[src/rtl/keypad_pkg.sv]
`default_nettype none
// ============================================================================
// Module      : keypad_pkg
// Description : Shared types and constants for the 4x4 keypad scanner.
//               Holds the scanner state type, the row/column to hex keymap,
//               the default timing constants and small row-decode helpers.
// Revision    : 1.0 - initial release
// ============================================================================
package keypad_pkg;

  typedef enum logic [1:0] {
    SCAN       = 2'd0,
    DB_PRESS   = 2'd1,
    HELD       = 2'd2,
    DB_RELEASE = 2'd3
  } state_t;

  // Timing at a 48 MHz system clock: 100 us per column, 20 ms debounce.
  localparam int DEFAULT_SCAN_DIV        = 4800;
  localparam int DEFAULT_DEBOUNCE_CYCLES = 960000;

  // KEYMAP[row][col]
  localparam logic [3:0] KEYMAP [0:3][0:3] = '{
    '{4'h1, 4'h2, 4'h3, 4'hA},
    '{4'h4, 4'h5, 4'h6, 4'hB},
    '{4'h7, 4'h8, 4'h9, 4'hC},
    '{4'hE, 4'h0, 4'hF, 4'hD}
  };

  // True when exactly one active-low row line is asserted.
  function automatic logic exactly_one_low(input logic [3:0] v);
    return ($countones(~v) == 1);
  endfunction

  // Index of the asserted (low) row; meaningful only when exactly one is low.
  function automatic logic [1:0] low_index(input logic [3:0] v);
    logic [1:0] idx;
    idx = 2'd0;
    for (int i = 3; i >= 0; i--) begin
      if (!v[i]) idx = 2'(i);
    end
    return idx;
  endfunction

endpackage
`default_nettype wire

[src/rtl/keypad_scanner_sync_2ff.sv]
`default_nettype none
// ============================================================================
// Module      : sync_2ff
// Description : Two-flop synchronizer for asynchronous level inputs.
//               Resets to all-ones so idle pulled-up lines read inactive.
// Ports       : clk   - destination clock
//               reset - asynchronous, active-low reset
//               d     - asynchronous input bus
//               q     - synchronized output bus
// Revision    : 1.0 - initial release
// ============================================================================
module sync_2ff #(
  parameter int WIDTH = 4
) (
  input  logic             clk,
  input  logic             reset,
  input  logic [WIDTH-1:0] d,
  output logic [WIDTH-1:0] q
);

  logic [WIDTH-1:0] meta;

  always_ff @(posedge clk or negedge reset) begin
    if (!reset) begin
      meta <= '1;
      q    <= '1;
    end else begin
      meta <= d;
      q    <= meta;
    end
  end

endmodule
`default_nettype wire

[src/rtl/keypad_scanner.sv]
`default_nettype none
// ============================================================================
// Module      : keypad_scanner
// Description : 4x4 matrix keypad scanner. Drives one active-low column at a
//               time, synchronizes the active-low rows, debounces press and
//               release, and emits one key_valid strobe per accepted press.
// Ports       : clk       - system clock
//               reset     - asynchronous, active-low reset
//               row       - raw keypad rows, active-low, asynchronous
//               col       - column drives, active-low, exactly one low
//               key_code  - hex value of last accepted key
//               key_valid - one-cycle strobe when key_code updates
// Revision    : 1.0 - initial release
// ============================================================================
module keypad_scanner
  import keypad_pkg::*;
#(
  parameter int SCAN_DIV        = DEFAULT_SCAN_DIV,
  parameter int DEBOUNCE_CYCLES = DEFAULT_DEBOUNCE_CYCLES
) (
  input  logic       clk,
  input  logic       reset,
  input  logic [3:0] row,
  output logic [3:0] col,
  output logic [3:0] key_code,
  output logic       key_valid
);

  localparam int DWELL_W = (SCAN_DIV > 1) ? $clog2(SCAN_DIV) : 1;
  localparam int DB_W    = (DEBOUNCE_CYCLES > 1) ? $clog2(DEBOUNCE_CYCLES) : 1;
  localparam logic [DWELL_W-1:0] DWELL_LAST = DWELL_W'(SCAN_DIV - 1);
  localparam logic [DB_W-1:0]    DB_LAST    = DB_W'(DEBOUNCE_CYCLES - 1);

  logic [3:0]         rs;
  state_t             state, state_next;
  logic [1:0]         col_idx, col_idx_next;
  logic [1:0]         row_sel, row_sel_next;
  logic [DWELL_W-1:0] dwell_cnt, dwell_cnt_next;
  logic [DB_W-1:0]    db_cnt, db_cnt_next;
  logic [3:0]         key_code_next;
  logic               key_valid_next;
  logic               row_hit;

  sync_2ff #(
    .WIDTH (4)
  ) u_row_sync (
    .clk   (clk),
    .reset (reset),
    .d     (row),
    .q     (rs)
  );

  // Column drive decoded straight from the registered index, so reset forces
  // 4'b1110 without waiting for a clock edge.
  assign col = ~(4'b0001 << col_idx);

  // Latched row currently pulled low (active-low sense).
  assign row_hit = ~rs[row_sel];

  always_ff @(posedge clk or negedge reset) begin
    if (!reset) begin
      state     <= SCAN;
      col_idx   <= 2'd0;
      row_sel   <= 2'd0;
      dwell_cnt <= '0;
      db_cnt    <= '0;
      key_code  <= 4'h0;
      key_valid <= 1'b0;
    end else begin
      state     <= state_next;
      col_idx   <= col_idx_next;
      row_sel   <= row_sel_next;
      dwell_cnt <= dwell_cnt_next;
      db_cnt    <= db_cnt_next;
      key_code  <= key_code_next;
      key_valid <= key_valid_next;
    end
  end

  always_comb begin
    state_next     = state;
    col_idx_next   = col_idx;
    row_sel_next   = row_sel;
    dwell_cnt_next = dwell_cnt;
    db_cnt_next    = db_cnt;
    key_code_next  = key_code;
    key_valid_next = 1'b0;

    case (state)
      SCAN: begin
        if (dwell_cnt == DWELL_LAST) begin
          dwell_cnt_next = '0;
          if (exactly_one_low(rs)) begin
            // Column stays frozen on this index until the key is released.
            row_sel_next = low_index(rs);
            db_cnt_next  = '0;
            state_next   = DB_PRESS;
          end else begin
            col_idx_next = col_idx + 2'd1;
          end
        end else begin
          dwell_cnt_next = dwell_cnt + 1'b1;
        end
      end

      DB_PRESS: begin
        if (!row_hit) begin
          state_next     = SCAN;
          col_idx_next   = col_idx + 2'd1;
          dwell_cnt_next = '0;
        end else if (db_cnt == DB_LAST) begin
          state_next     = HELD;
          key_code_next  = KEYMAP[row_sel][col_idx];
          key_valid_next = 1'b1;
        end else begin
          db_cnt_next = db_cnt + 1'b1;
        end
      end

      HELD: begin
        if (!row_hit) begin
          db_cnt_next = '0;
          state_next  = DB_RELEASE;
        end
      end

      DB_RELEASE: begin
        if (row_hit) begin
          // A bounce back to contact resumes the hold; it is never a new press.
          state_next = HELD;
        end else if (db_cnt == DB_LAST) begin
          state_next     = SCAN;
          col_idx_next   = col_idx + 2'd1;
          dwell_cnt_next = '0;
        end else begin
          db_cnt_next = db_cnt + 1'b1;
        end
      end

      default: begin
        state_next = SCAN;
      end
    endcase
  end

endmodule
`default_nettype wire

[config.mk]
export PLATFORM = ihp-sg13g2
export DESIGN_NAME = keypad_scanner
export DESIGN_NICKNAME = d
export VERILOG_FILES = /design/src/rtl/keypad_pkg.sv /design/src/rtl/keypad_scanner_sync_2ff.sv /design/src/rtl/keypad_scanner.sv
export SDC_FILE = /design/constraint.sdc
export NUM_CORES = 1
export LEC_CHECK = 0
export BUFFER_PORTS_ARGS = -buffer_cell sg13g2_buf_2
export CORE_AREA = 24 24 119 122
export DETAILED_ROUTE_END_ITERATION = 8
export DIE_AREA = 0 0 143 146
export PLACE_DENSITY = 0.84
export SYNTH_ARGS = -nofsm -noshare
export SYNTH_HDL_FRONTEND = slang
export SYNTH_HIERARCHICAL = 1
export SYNTH_SLANG_ARGS = --single-unit
[constraint.sdc]
create_clock -name clk -period 1.8 [get_ports clk]
set_input_delay 0.09 -clock clk [delete_from_list [all_inputs] [get_ports clk]]
set_output_delay 0.09 -clock clk [all_outputs]
set_load 0.03 [all_outputs]
# Yosys cells after proc, flatten, opt, wreduce, memory -nomap -nowiden

Index checks and enable logic that the tools add are counted.
Widths: inputs -> output; s select.

Register bits: 52
Bits of input ports: 6
Logic and storage cells: 89
Output and inout bits: 9

Shift operators: 1
Order comparisons: 3
Reduce and logical (&&, ||, !) cells: 8
$add $sub $neg: 6
Bitwise operators: 5
Eq/ne operators: 16
Multiplexer cells: 41

Operator list:

| cell                  | count |
|---|---|
| $mux 20               | 6 |
| $pmux 20 s4           | 1 |
| $mux 13               | 4 |
| $pmux 13 s3           | 1 |
| $bmux 16 s2           | 1 |
| $mux 16               | 2 |
| $mux 2                | 16 |
| $add 20x1->20 const B | 1 |
| $eq 20x20->1 const B  | 1 |
| $ne 2x2->1 const B    | 8 |
| $add 13x1->13 const B | 1 |
| $eq 13x13->1 const B  | 1 |
| $reduce_and 5->1      | 2 |
| $bmux 4 s2            | 1 |
| $mux 4                | 2 |
| $not 4->4             | 2 |
| $pmux 2 s4            | 1 |
| $ge 3x3->1 const B    | 2 |
| $ne 3x3->1 const B    | 2 |
| $not 2->3             | 2 |
| $pmux 2 s3            | 1 |
| $reduce_and 3->1      | 2 |
| $reduce_and 6->1      | 1 |
| $add 1x1->2           | 2 |
| other kinds (13)      | 17 |

# Logic depth before layout (Yosys ltp)

Gate-level depths: netlist of the first run.

Word-level depth: 7
Depth in mapped cells: 9

# Modules after synthesis

Netlist of the first run, hierarchy kept.

Modules (own cells, without submodules):

| module         | sequential area each (um2) | times used | cells each | area each (um2) |
|---|---|---|---|---|
| keypad_scanner | 2155.5                     | 1          | 313        | 4813.4 |
| sync_2ff       | 391.9                      | 1          | 16         | 450.0 |

# Least setup slack after synthesis of the first run

OpenSTA, ideal clock, no wires.

Path type: register to register
Start: register row_sel[1]
End: register db_cnt[12]
Path buffers: 2
Data required time: 1.672 ns
Stages on the path, launching flop included: 9
Slack: 0.507 ns
Arrival: 1.164 ns
Cells stage by stage: dfrbpq_1 > buf_8 > mux2_1 > mux2_1 > a221oi_1 > buf_2 > nand4_1 > xor2_1 > o21ai_1

Word-level cells in the longest chain between the ends: 4

RTL lines:

| what                           | line                 | RTL |
|---|---|---|
| start, declared                | keypad_scanner.sv:37 | `logic [1:0] row_sel, row_sel_next;` |
| start signal, assigned         | keypad_scanner.sv:72 | `row_sel <= row_sel_next;` |
| $bmux 1 s2 *                   | keypad_scanner.sv:58 | `assign row_hit = ~rs[row_sel];` |
| $mux 1 (implied by the code) * | keypad_scanner.sv:58 |  |
| $ne 2x2->1 (no line)           | -                    |  |
| $reduce_and 5->1 (no line) *   | -                    |  |
| end signal, assigned           | keypad_scanner.sv:74 | `db_cnt <= db_cnt_next;` |
| end, declared                  | keypad_scanner.sv:39 | `logic [DB_W-1:0] db_cnt, db_cnt_next;` |

Every way passes the cells marked *; elsewhere a longest branch is shown, timed or not. The select of a mux whose other input is x is not followed.
A chain may end at the register's enable or synchronous reset.

# Worst setup path after layout of the first run

Start: register db_cnt[0]
End: register dwell_cnt[10]

Word-level cells in the longest chain between the ends: 3

RTL lines:

| what                       | line                  | RTL |
|---|---|---|
| $eq 20x20->1               | keypad_scanner.sv:131 | `end else if (db_cnt == DB_LAST) begin` |
| $ne 2x2->1 (no line)       | -                     |  |
| $reduce_and 4->1 (no line) | -                     |  |
| end signal, assigned       | keypad_scanner.sv:73  | `dwell_cnt <= dwell_cnt_next;` |
| end, declared              | keypad_scanner.sv:38  | `logic [DWELL_W-1:0] dwell_cnt, dwell_cnt_next;` |

Every way passes these cells.

==> impl_metrics.yaml, run 1 <==
clock_tree:
  cts-hold-fix-buffers: 4
  cts-root-to-sink-buffers: 2
  tritoncts.num_buffers: 9
  clock_tree_root: "sg13g2_buf_4"
  cts_setup_buffers: 0
  htree_levels: 3
  clock_sinks: 52
  cts_tree: "done"
  cts_repair_resize_count: 0
  cts.reportedPaths.clkPinSlew_ps: 50
  worst_skew_pair.late_latency_ps: 230
cells_and_area:
  finalNetCount: 373
  utilization_pct: 63.1
  layout_commonest_cell: "sg13g2_dfrbpq_1"
  final-instance-count-excl-fill: 369
  antenna_cells: 0
  drive_above_1_share_pct: 8.94
  layout.cells.most_common_list: "52 x sg13g2_dfrbpq_1, 44 x sg13g2_nand2_1, 33 x sg13g2_o21ai_1"
  area.growth.synth_to_final_pct: 7.07
routing:
  route.detailed.vias_per_inst: 6.49
  route.layer.metal2.wl_mm: 4.26
  drt-total-wl_mm: 8.21
  ant_nets: 0
  drtPass1Iterations: 4
  metal3_length_mm: 3.61
  wl_per_cell_um: 22.3
  detailroute.via_count: 2393
  post-route-drc-count: 0
  drt_iter0_markers: 245
  metal4_wirelength_um: 348
grt:
  grt_antenna_before_repair: 0
  globalRoute.totalOverflow: 0
  grt_use_metal4_pct: 0
  largest_net_degree_at_the_start_of_global_routing: 9
  grt_first_pass_wirelength_mm: 14.1
  globalRoutemetal2Util_pct: 14.7
  grt_most_used_layer: "Metal2"
  number_of_global_route_vias_before_repair: 2364
  globalRouteTotalUtil_pct: 5.76
  grtUsagemetal3_pct: 8.89
power:
  design_power_total_mw: 2.03
  static-leakage-power_nw: 226
  vdd_drop_max_mv: 2.98
  power_per_cell_area_nw_per_um2: 361
sta:
  slew_viol_final: 0
  finalHoldViolations: 0
  rsz0062_at_grt: "false"
  measured_slew_at_the_worst_slew_check_pin_ps: 483
  fanout_violations: 0
  max_clock_freq_mhz: 620
  final_critical_path_setup_slack_ps: 186
  time_the_worst_path_needs_with_i_o_delays_and_setup_ps: 1610
  setup_viol_count_final: 0
  max-slew-margin-rel_pct: 80.7
  min_period_over_period_pct: 89.6
  setup-tns-final_ps: 0
  finClkSkew_ps: 5.68
placed_design:
  detailed_place_hpwl_mm: 6.26
  gpl.final_weighted_congestion: 0.470
  dp_worst_setup_slack_ps: 248
  io_buffer_count: 14
  placed_cells_incl_taps: 352
setup_path:
  cp_data_required_time_ps: 1910
  r2r_start: "db_cnt[0]$_DFFE_PN0P_"
  arrival_ps: 1720
  rr_worst_depth: 7
  crit_end: "dwell_cnt[10]$_DFFE_PN0P_"
  crit_start: "db_cnt[0]$_DFFE_PN0P_"
  crit_path_end_kind: "flop"
  r2r_end: "dwell_cnt[10]$_DFFE_PN0P_"
  timing_worst_setup_path_type: "flop to flop"
  timing.critical_path.from_type: "flop"
  worstPathMaxFanout: 7
  reg2reg_setup_slack_ps: 190
synth:
  syn-num-nets: 335
  mappedNetlistArea_sq_um: 5260
  postSynth.topFlopCell: "sg13g2_dfrbpq_1"
  flip_flop_and_latch_count_after_synthesis: 52
  syn_inst: 329
  mean_cell_area_of_the_mapped_netlist_sq_um: 16.0
  ys_seq_area_share_pct: 48.4
  synth.distinct_cells: 30
  synthesis.yosys.warnings: 4
die:
  die_width_um: 143
  initial_core_util_pct: 58.9
  io_pins: 15
  rows: 25
  n_tap_cell: 0
  die_height_um: 146
  design.core.area_sq_um: 8940
  die_area_sq_um: 20900
job:
  maxCapViolations: 0
status:
  outcome: "completed"
worst_hold_path:
  holdCritPathClass: "input port to asynchronous set/reset pin"
## Yosys cell counts, drive strengths merged (3+ instances only)
master	number	area, sq um
nand2b	7	63.5
or2	8	72.6
a221oi	4	58.1
nor2	12	87.1
nand3	16	145
a22oi	6	65.1
o21ai	33	299
a21oi	14	132
a21o	4	50.8
nand4	18	196
dfrbpq	52	2550
xnor2	6	87.1
xor2	19	276
nor3	8	72.6
mux2	11	200
and2	14	127
nand2	44	319
buf	17	163
and4	3	43.5
and3	3	38.1
inv	23	140
## metal layers
metal / share of wire [%] / vias up
Metal1: - / 1252
Metal2: 52 / 1076
Metal3: 44 / 65
Metal4: 4.2 / 0
Metal5: 0 / -
## final cells by class
class	instances	area [sq um]
fillers	480	3300
flip-flops and latches	52	2550
multi-input cells	237	2410
repair buffers	44	383
inverters	23	140
clock buffers	9	131
clock inverters	4	21.8
## flip-flops by register name, summed over array words and instances (netlist names)
register         count
key_valid            1
state                2
key_code             4
u_row_sync/meta      4
db_cnt              20
col_idx              2
u_row_sync/q         4
dwell_cnt           13
row_sel              2
## critical path, stage by stage, from the launching register on
cell and delay [ps]:
sg13g2_dfrbpq_1 240, sg13g2_and4_1 210, sg13g2_and2_1 170, sg13g2_nand4_1 260, sg13g2_a21oi_2 190, sg13g2_buf_1 190, sg13g2_nand4_1 140, sg13g2_a21oi_1 90
## logic make-up (layout without fill, tap and decap cells)
group | Yosys count | count (layout) | synth area share (%)
AO/OA/AOI/OAI | 61 | 61 | 11.5
multiplexers | 11 | 11 | 3.79
XOR/XNOR | 25 | 25 | 6.89
buffers and inverters | 40 | 80 | 5.76
flip-flops | 52 | 52 | 48.4
AND/OR/NAND/NOR | 140 | 140 | 23.6
## power by group
| part | total (mW) | switching, mW | internal [mW] |
|---|---|---|---|
| clock network | 0.434 | 0.243 | 0.191 |
| logic | 0.0470 | 0.0290 | 0.0180 |
| registers | 1.55 | 0.00127 | 1.55 |
| total | 2.03 | 0.273 | 1.76 |
## stage by stage
step	hold WS [ps]	instance area [sq um]
global placement	184	5420
CTS	99.6	5640
global route	86.7	5640
detailed placement	185	5420
floorplan	138	5260
finish	107	5640
## how the worst min path moves through the flow
stage	from	endpoint	slack, ps	cells past startpoint
after floorplan	row[0]	u_row_sync/meta[0]$_DFF_PN1_	140	1
after global placement	u_row_sync/meta[0]$_DFF_PN1_	u_row_sync/q[0]$_DFF_PN1_	180	0
after detailed placement	u_row_sync/meta[3]$_DFF_PN1_	u_row_sync/q[3]$_DFF_PN1_	190	0
after CTS	reset	dwell_cnt[11]$_DFFE_PN0P_	100	1
after global routing	reset	dwell_cnt[11]$_DFFE_PN0P_	90	1
final	reset	dwell_cnt[11]$_DFFE_PN0P_	110	1
(Power assumes the default switching activity.)
==> run 2, diff against run 1 <==
ABC_AREA = 1   (was unset)
CORE_AREA = 30 30 121 124   (was 24 24 119 122)
DIE_AREA = 0 0 151 154   (was 0 0 143 146)
==> run 2 against run 1 <==
Setup slack gained 32 ps. Clock-buffer cell count is the same. Maximum frequency grew 2.0%. Largest power group unchanged. Clock power shrank 2%. Synthesized cell count shrank 0.61%. Sequential share of layout area grew 3.1 points. Utilization grew 0.98 points. Die area grew 11%. Global-route usage shrank 1.5 points. Non-clock buffer count shrank 6.
==> impl_metrics.yaml, run 2 <==
die:
  die_height_um: 154
  io_pins: 15
  die_area_sq_um: 23300
  initial_core_util_pct: 58.4
  design.core.area_sq_um: 8230
  rows: 24
  n_tap_cell: 0
  die_width_um: 151
synth:
  syn-num-nets: 333
  synth_mux_area_share_pct: 0.378
  postSynth.topFlopCell: "sg13g2_dfrbpq_1"
  synthesized_area_fraction_occupied_by_ao_oa_aoi_and_oai_cells_pct: 9.97
  syn_inst: 327
  synth_top_cells_by_count: "55 x sg13g2_inv_1, 52 x sg13g2_dfrbpq_1, 52 x sg13g2_nand2_1"
  synthesis.yosys.warnings: 4
  mappedNetlistArea_sq_um: 4800
  mean_cell_area_of_the_mapped_netlist_sq_um: 14.7
  synth.most_common_cell: "sg13g2_inv_1"
  synth_largest_type_area_fraction_pct: 53.0
  yosys.area_share.xor_xnor_pct: 0.907
  synth.top_cells.by_area: "sg13g2_dfrbpq_1 53%, sg13g2_nand2_1 7.9%, sg13g2_inv_1 6.2%"
  synth-simple-area-share_pct: 27.8
  ys_seq_area_share_pct: 53.0
  cell_type_with_the_largest_total_area_after_synthesis: "sg13g2_dfrbpq_1"
  combinational_family_with_the_most_area_after_synthesis: "simple AND/OR/NAND/NOR gates"
  synth.distinct_cells: 25
  flip_flop_and_latch_count_after_synthesis: 52
power:
  vdd_drop_max_mv: 7.21
  power.clock.fraction_pct: 21.1
  power.internal_mw: 1.76
  switching_share_pct: 13.0
  sequential_power_share_pct: 76.8
  static-leakage-power_nw: 209
  power_per_cell_area_nw_per_um2: 383
  power.share.combinational_pct: 2.1
  switching_power_uw: 262
  design_power_total_mw: 2.02
status:
  outcome: "completed"
sta:
  finClkSkew_ps: 5.51
  holdWs_ps: 105
  setup-tns-final_ps: 0
  max_clock_freq_mhz: 632
  fanout_violations: 0
  setup_viol_count_final: 0
  measured_slew_at_the_worst_slew_check_pin_ps: 279
  finalHoldViolations: 0
  time_the_worst_path_needs_with_i_o_delays_and_setup_ps: 1580
  max-slew-margin-rel_pct: 88.9
  slew_viol_final: 0
  rsz0062_at_grt: "false"
  min_period_over_period_pct: 87.9
cells_and_area:
  finalNetCount: 379
  layout.cells.most_common_list: "59 x sg13g2_inv_1, 52 x sg13g2_nand2_1, 52 x sg13g2_dfrbpq_1"
  multi_input_area_sq_um: 1880
  drive_above_1_share_pct: 12.0
  largestRegisters: "db_cnt x20, dwell_cnt x13"
  antenna_cells: 0
  top_register: "db_cnt"
  layout_commonest_cell: "sg13g2_inv_1"
  area.growth.synth_to_final_pct: 9.75
  nFillCells: 423
  largest_reg_flops: 20
  layout.area.seq_sq_um: 2550
setup_path:
  crit_path_end_kind: "flop"
  crit_start: "row_sel[1]$_DFFE_PN0P_"
  crit_end: "db_cnt[0]$_DFFE_PN0P_"
  timing_worst_setup_path_type: "flop to flop"
  rr_worst_depth: 11
  timing.critical_path.from_type: "flop"
  reg2reg_setup_slack_ps: 220
  arrival_ps: 1690
  worstPathMaxFanout: 8
  r2r_end: "db_cnt[0]$_DFFE_PN0P_"
  r2r_start: "row_sel[1]$_DFFE_PN0P_"
  cp_data_required_time_ps: 1900
grt:
  grt_first_pass_wirelength_mm: 11.5
  grt_antenna_before_repair: 0
  number_of_global_route_vias_before_repair: 2146
  globalRoute.totalOverflow: 0
  largest_net_degree_at_the_start_of_global_routing: 9
  globalRouteTotalUtil_pct: 4.23
clock_tree:
  htree_levels: 3
  cts_repair_resize_count: 0
  clock_sinks: 52
  cts_tree: "done"
  tritoncts.num_buffers: 9
  cts-root-to-sink-buffers: 2
  clock_tree_root: "sg13g2_buf_4"
  cts.reportedPaths.clkPinSlew_ps: 50
  worst_skew_pair.late_latency_ps: 230
routing:
  route.layer.metal2.wl_mm: 3.79
  metal3_length_mm: 2.99
  route.detailed.vias_per_inst: 5.95
  drtPass1Iterations: 4
  wl_per_cell_um: 18.7
  post-route-drc-count: 0
  detailroute.via_count: 2232
  drt-total-wl_mm: 7.02
  ant_nets: 0
  drt_iter0_markers: 131
  metal4_wirelength_um: 233
placed_design:
  io_buffer_count: 14
  detailed_place_hpwl_mm: 5.47
  gpl.final_weighted_congestion: 0.482
worst_hold_path:
  holdCritPathClass: "input port to asynchronous set/reset pin"
job:
  maxCapViolations: 0
[run 2: cell types whose count changed after synthesis, sizes merged, moves of 8 or more]
cell | before | now
nand3 | 16 | 26
or2 | 8 | 0
mux2 | 11 | 1
xor2 | 19 | 1
buf | 17 | 3
nand2 | 44 | 57
nor3 | 8 | 17
inv | 23 | 63
nor2 | 12 | 32
and2 | 14 | 1
[run 2: through the flow]
stage | util, % | cell area [sq um] | instances | worst slack [ps]
4_1_cts | 64.0 | 5260 | 374 | 115
3_3_place_gp | 61.3 | 5050 | 357 | 181
3_5_place_dp | 61.3 | 5050 | 357 | 130
2_1_floorplan | - | 4800 | 327 | 334
5_1_grt | 64.0 | 5270 | 375 | 39.0
6_report | 64.0 | 5270 | 375 | 219
[run 2: power by group through the flow]
| stage | Clock (mW) | Combinational [mW] | Sequential, mW |
|---|---|---|---|
| 5_1_grt | 0.487 | 0.0469 | 1.55 |
| 2_1_floorplan | 0 | 0.0120 | 1.57 |
| 3_5_place_dp | 0 | 0.0368 | 1.57 |
| 4_1_cts | 0.443 | 0.0424 | 1.55 |
| 6_report | 0.426 | 0.0418 | 1.55 |
| 3_3_place_gp | 0 | 0.0352 | 1.57 |
[run 2: metal layers]
layer | vias to the layer above | GRT usage [%] | share of wire, %
Metal1 | 1202 | - | -
Metal2 | 983 | 10.6 | 54
Metal3 | 47 | 6.67 | 43
Metal4 | 0 | 0.0389 | 3.3
Metal5 | - | 0 | 0
[run 2: kinds of logic after synthesis]
logic type / count (synthesis)
simple gates: 153
buf+inv: 66
compound gates: 52
flops: 52
xor+xnor: 3
mux: 1
[run 2: worst max-delay path: stages, from the launching register on]
cell	delay, ps
sg13g2_dfrbpq_1	260
sg13g2_inv_1	100
sg13g2_a21oi_1	80
sg13g2_a22oi_1	130
sg13g2_nor2_1	80
sg13g2_inv_1	70
sg13g2_a22oi_1	100
sg13g2_nand2_1	130
sg13g2_nand2_2	70
sg13g2_buf_1	170
sg13g2_buf_1	160
sg13g2_a21oi_1	90
[run 2: repair_timing]
item,in CTS,in global routing
endpoints found under the setup margin,0,4
hold buffers,4,0
setup buffers,0,1
endpoints found under the hold margin,4,0
[run 2: worst min path at each step]
| stage | start | endpoint | slack [ps] |
|---|---|---|---|
| 3_5_place_dp | u_row_sync/meta[3]$_DFF_PN1_ | u_row_sync/q[3]$_DFF_PN1_ | 180 |
| 3_3_place_gp | u_row_sync/meta[3]$_DFF_PN1_ | u_row_sync/q[3]$_DFF_PN1_ | 180 |
| 6_report | reset | db_cnt[9]$_DFFE_PN0P_ | 100 |
| 5_1_grt | reset | db_cnt[9]$_DFFE_PN0P_ | 90 |
| 2_1_floorplan | row[0] | u_row_sync/meta[0]$_DFF_PN1_ | 140 |
| 4_1_cts | reset | db_cnt[9]$_DFFE_PN0P_ | 100 |
[run 2: area by class of cell]
cell class	count	area share [%]
multi-input cells	209	35.6
clock inverters	4	0.413
repair buffers	38	6.40
clock buffers	9	2.48
flip-flops and latches	52	48.3
inverters	63	6.78
==> run 3, diff against run 2 <==
BUFFER_PORTS_ARGS = -buffer_cell sg13g2_buf_1   (was -buffer_cell sg13g2_buf_2)
==> run 3 against run 2 <==
Global-route usage increased by 0.18 points. Via count decreased by 2.2%. Routed wire length increased by 3.9%. Total power increased by 0.55%. Clock-buffer cell count unchanged. Final cell count decreased by 1.1%. Sequential power about the same. First-iteration DRC count increased by 31%.
==> impl_metrics.yaml, run 3 (same netlist as run 2, synthesis figures left out) <==
clock_tree:
  cts_tree: "done"
  cts_repair_resize_count: 0
  worst_skew_pair.late_latency_ps: 240
  htree_levels: 3
  clock_tree_root: "sg13g2_buf_4"
  cts.reportedPaths.clkPinSlew_ps: 50
  tritoncts.num_buffers: 9
  clock_sinks: 52
  cts-root-to-sink-buffers: 2
power:
  static-leakage-power_nw: 210
  power_per_cell_area_nw_per_um2: 389
  vdd_drop_max_mv: 6.04
sta:
  setup_viol_count_final: 0
  holdWs_ps: 160
  max_clock_freq_mhz: 616
  finalHoldViolations: 0
  setup-tns-final_ps: 0
  measured_slew_at_the_worst_slew_check_pin_ps: 284
  slew_viol_final: 0
  finClkSkew_ps: 8.17
  rsz0062_at_grt: "false"
  final_critical_path_setup_slack_ps: 177
  time_the_worst_path_needs_with_i_o_delays_and_setup_ps: 1620
  min_period_over_period_pct: 90.1
  max-slew-margin-rel_pct: 88.7
  fanout_violations: 0
routing:
  detailroute.via_count: 2183
  wl_per_cell_um: 19.7
  route.detailed.vias_per_inst: 5.88
  post-route-drc-count: 0
  metal3_length_mm: 2.85
  drt-total-wl_mm: 7.29
  route.layer.metal2.wl_mm: 4.16
  drt_iter0_markers: 172
  drtPass1Iterations: 4
  metal4_wirelength_um: 281
  ant_nets: 0
grt:
  grtUsagemetal3_pct: 6.27
  grt_first_pass_wirelength_mm: 11.8
  grt_use_metal4_pct: 0.175
  grt_most_used_layer: "Metal2"
  grt_antenna_before_repair: 0
  globalRouteTotalUtil_pct: 4.42
  largest_net_degree_at_the_start_of_global_routing: 9
  globalRoute.totalOverflow: 0
  globalRoutemetal2Util_pct: 11.8
  number_of_global_route_vias_before_repair: 2096
cells_and_area:
  multi_input_area_sq_um: 1880
  drive_above_1_share_pct: 8.89
  layout_commonest_cell: "sg13g2_inv_1"
  layout.area.seq_sq_um: 2550
  antenna_cells: 0
  area.growth.synth_to_final_pct: 8.69
  final-instance-count-excl-fill: 371
  layout.cells.most_common_list: "59 x sg13g2_inv_1, 52 x sg13g2_nand2_1, 52 x sg13g2_dfrbpq_1"
  top_register: "db_cnt"
  nFillCells: 427
  largest_reg_flops: 20
  finalNetCount: 375
  largestRegisters: "db_cnt x20, dwell_cnt x13"
setup_path:
  cp_data_required_time_ps: 1900
  slowest_delay_ps: 270
  rr_worst_depth: 11
  arrival_ps: 1720
  timing_worst_setup_path_type: "flop to flop"
  crit_path_end_kind: "flop"
  timing.critical_path.cells: "inv_1 > a21oi_1 > a22oi_1 > nor2_1 > inv_1 > a22oi_1 > nand2_1 > inv_1 > buf_2 > nand3_1 > o21ai_1"
  timing.critical_path.from_type: "flop"
  critical_path_top_delay_cell: "sg13g2_dfrbpq_1"
  worstPathMaxFanout: 8
  most_used_cell_cp: "sg13g2_inv_1"
placed_design:
  dp_worst_setup_slack_ps: 77.3
  io_buffer_count: 14
  detailed_place_hpwl_mm: 5.58
  gpl.final_weighted_congestion: 0.481
  placed_cells_incl_taps: 353
status:
  outcome: "completed"
die:
  initial_core_util_pct: 58.4
  design.core.area_sq_um: 8230
  die_area_sq_um: 23300
  n_tap_cell: 0
  die_height_um: 154
  rows: 24
  io_pins: 15
  die_width_um: 151
worst_hold_path:
  holdCritPathClass: "input port to asynchronous set/reset pin"
job:
  maxCapViolations: 0
-- run 3: final timing paths --
path | start | endpoint | slack, ps
max | row_sel[1]$_DFFE_PN0P_ | db_cnt[2]$_DFFE_PN0P_ | 180
min | reset | dwell_cnt[9]$_DFFE_PN0P_ | 160
max reg2reg | row_sel[1]$_DFFE_PN0P_ | db_cnt[2]$_DFFE_PN0P_ | 180
min reg2reg | u_row_sync/meta[3]$_DFF_PN1_ | u_row_sync/q[3]$_DFF_PN1_ | 190
max in group asynchronous | reset | key_code[2]$_DFFE_PN0P_ | 1140
min in group clk | u_row_sync/meta[3]$_DFF_PN1_ | u_row_sync/q[3]$_DFF_PN1_ | 190
-- run 3: area by class of cell --
class / count / area share, %
clock buffers: 9 / 2.50
inverters: 63 / 6.85
multi-input cells: 209 / 35.9
flip-flops and latches: 52 / 48.8
repair buffers: 34 / 5.49
clock inverters: 4 / 0.417
-- run 3: critical path: cells and delay by family (launching register included) --
family                 cells  cell delay [ps]
AOI/OAI and AO/OA          4              380
buffers and inverters      4              540
DFF                        1              270
and+or+nand+nor            3              310
-- run 3: routing by layer --
| metal | part of all wire (%) | up-vias |
|---|---|---|
| Metal2 | 57 | 943 |
| Metal1 | - | 1193 |
| Metal5 | 0.041 | - |
| Metal4 | 3.9 | 2 |
| Metal3 | 39 | 45 |
-- run 3: stage by stage --
stage	util (%)	power, mW	area (sq um)
floorplan	-	1.59	4800
global placement	60.7	1.61	5000
detailed placement	60.7	1.61	5000
CTS	63.3	2.05	5210
global route	63.4	2.09	5220
finish	63.4	2.03	5220
-- run 3: power breakdown --
group	total, mW	internal [mW]	switching [mW]
registers	1.55	1.55	0.00152
clock network	0.438	0.191	0.247
logic	0.0406	0.0148	0.0258
-- run 3: timing repair --
item                                    in CTS  in global routing
hold endpoints to repair                     4                  0
hold buffers                                 4                  0
endpoints found under the setup margin       0                  4
setup buffers                                0                  1
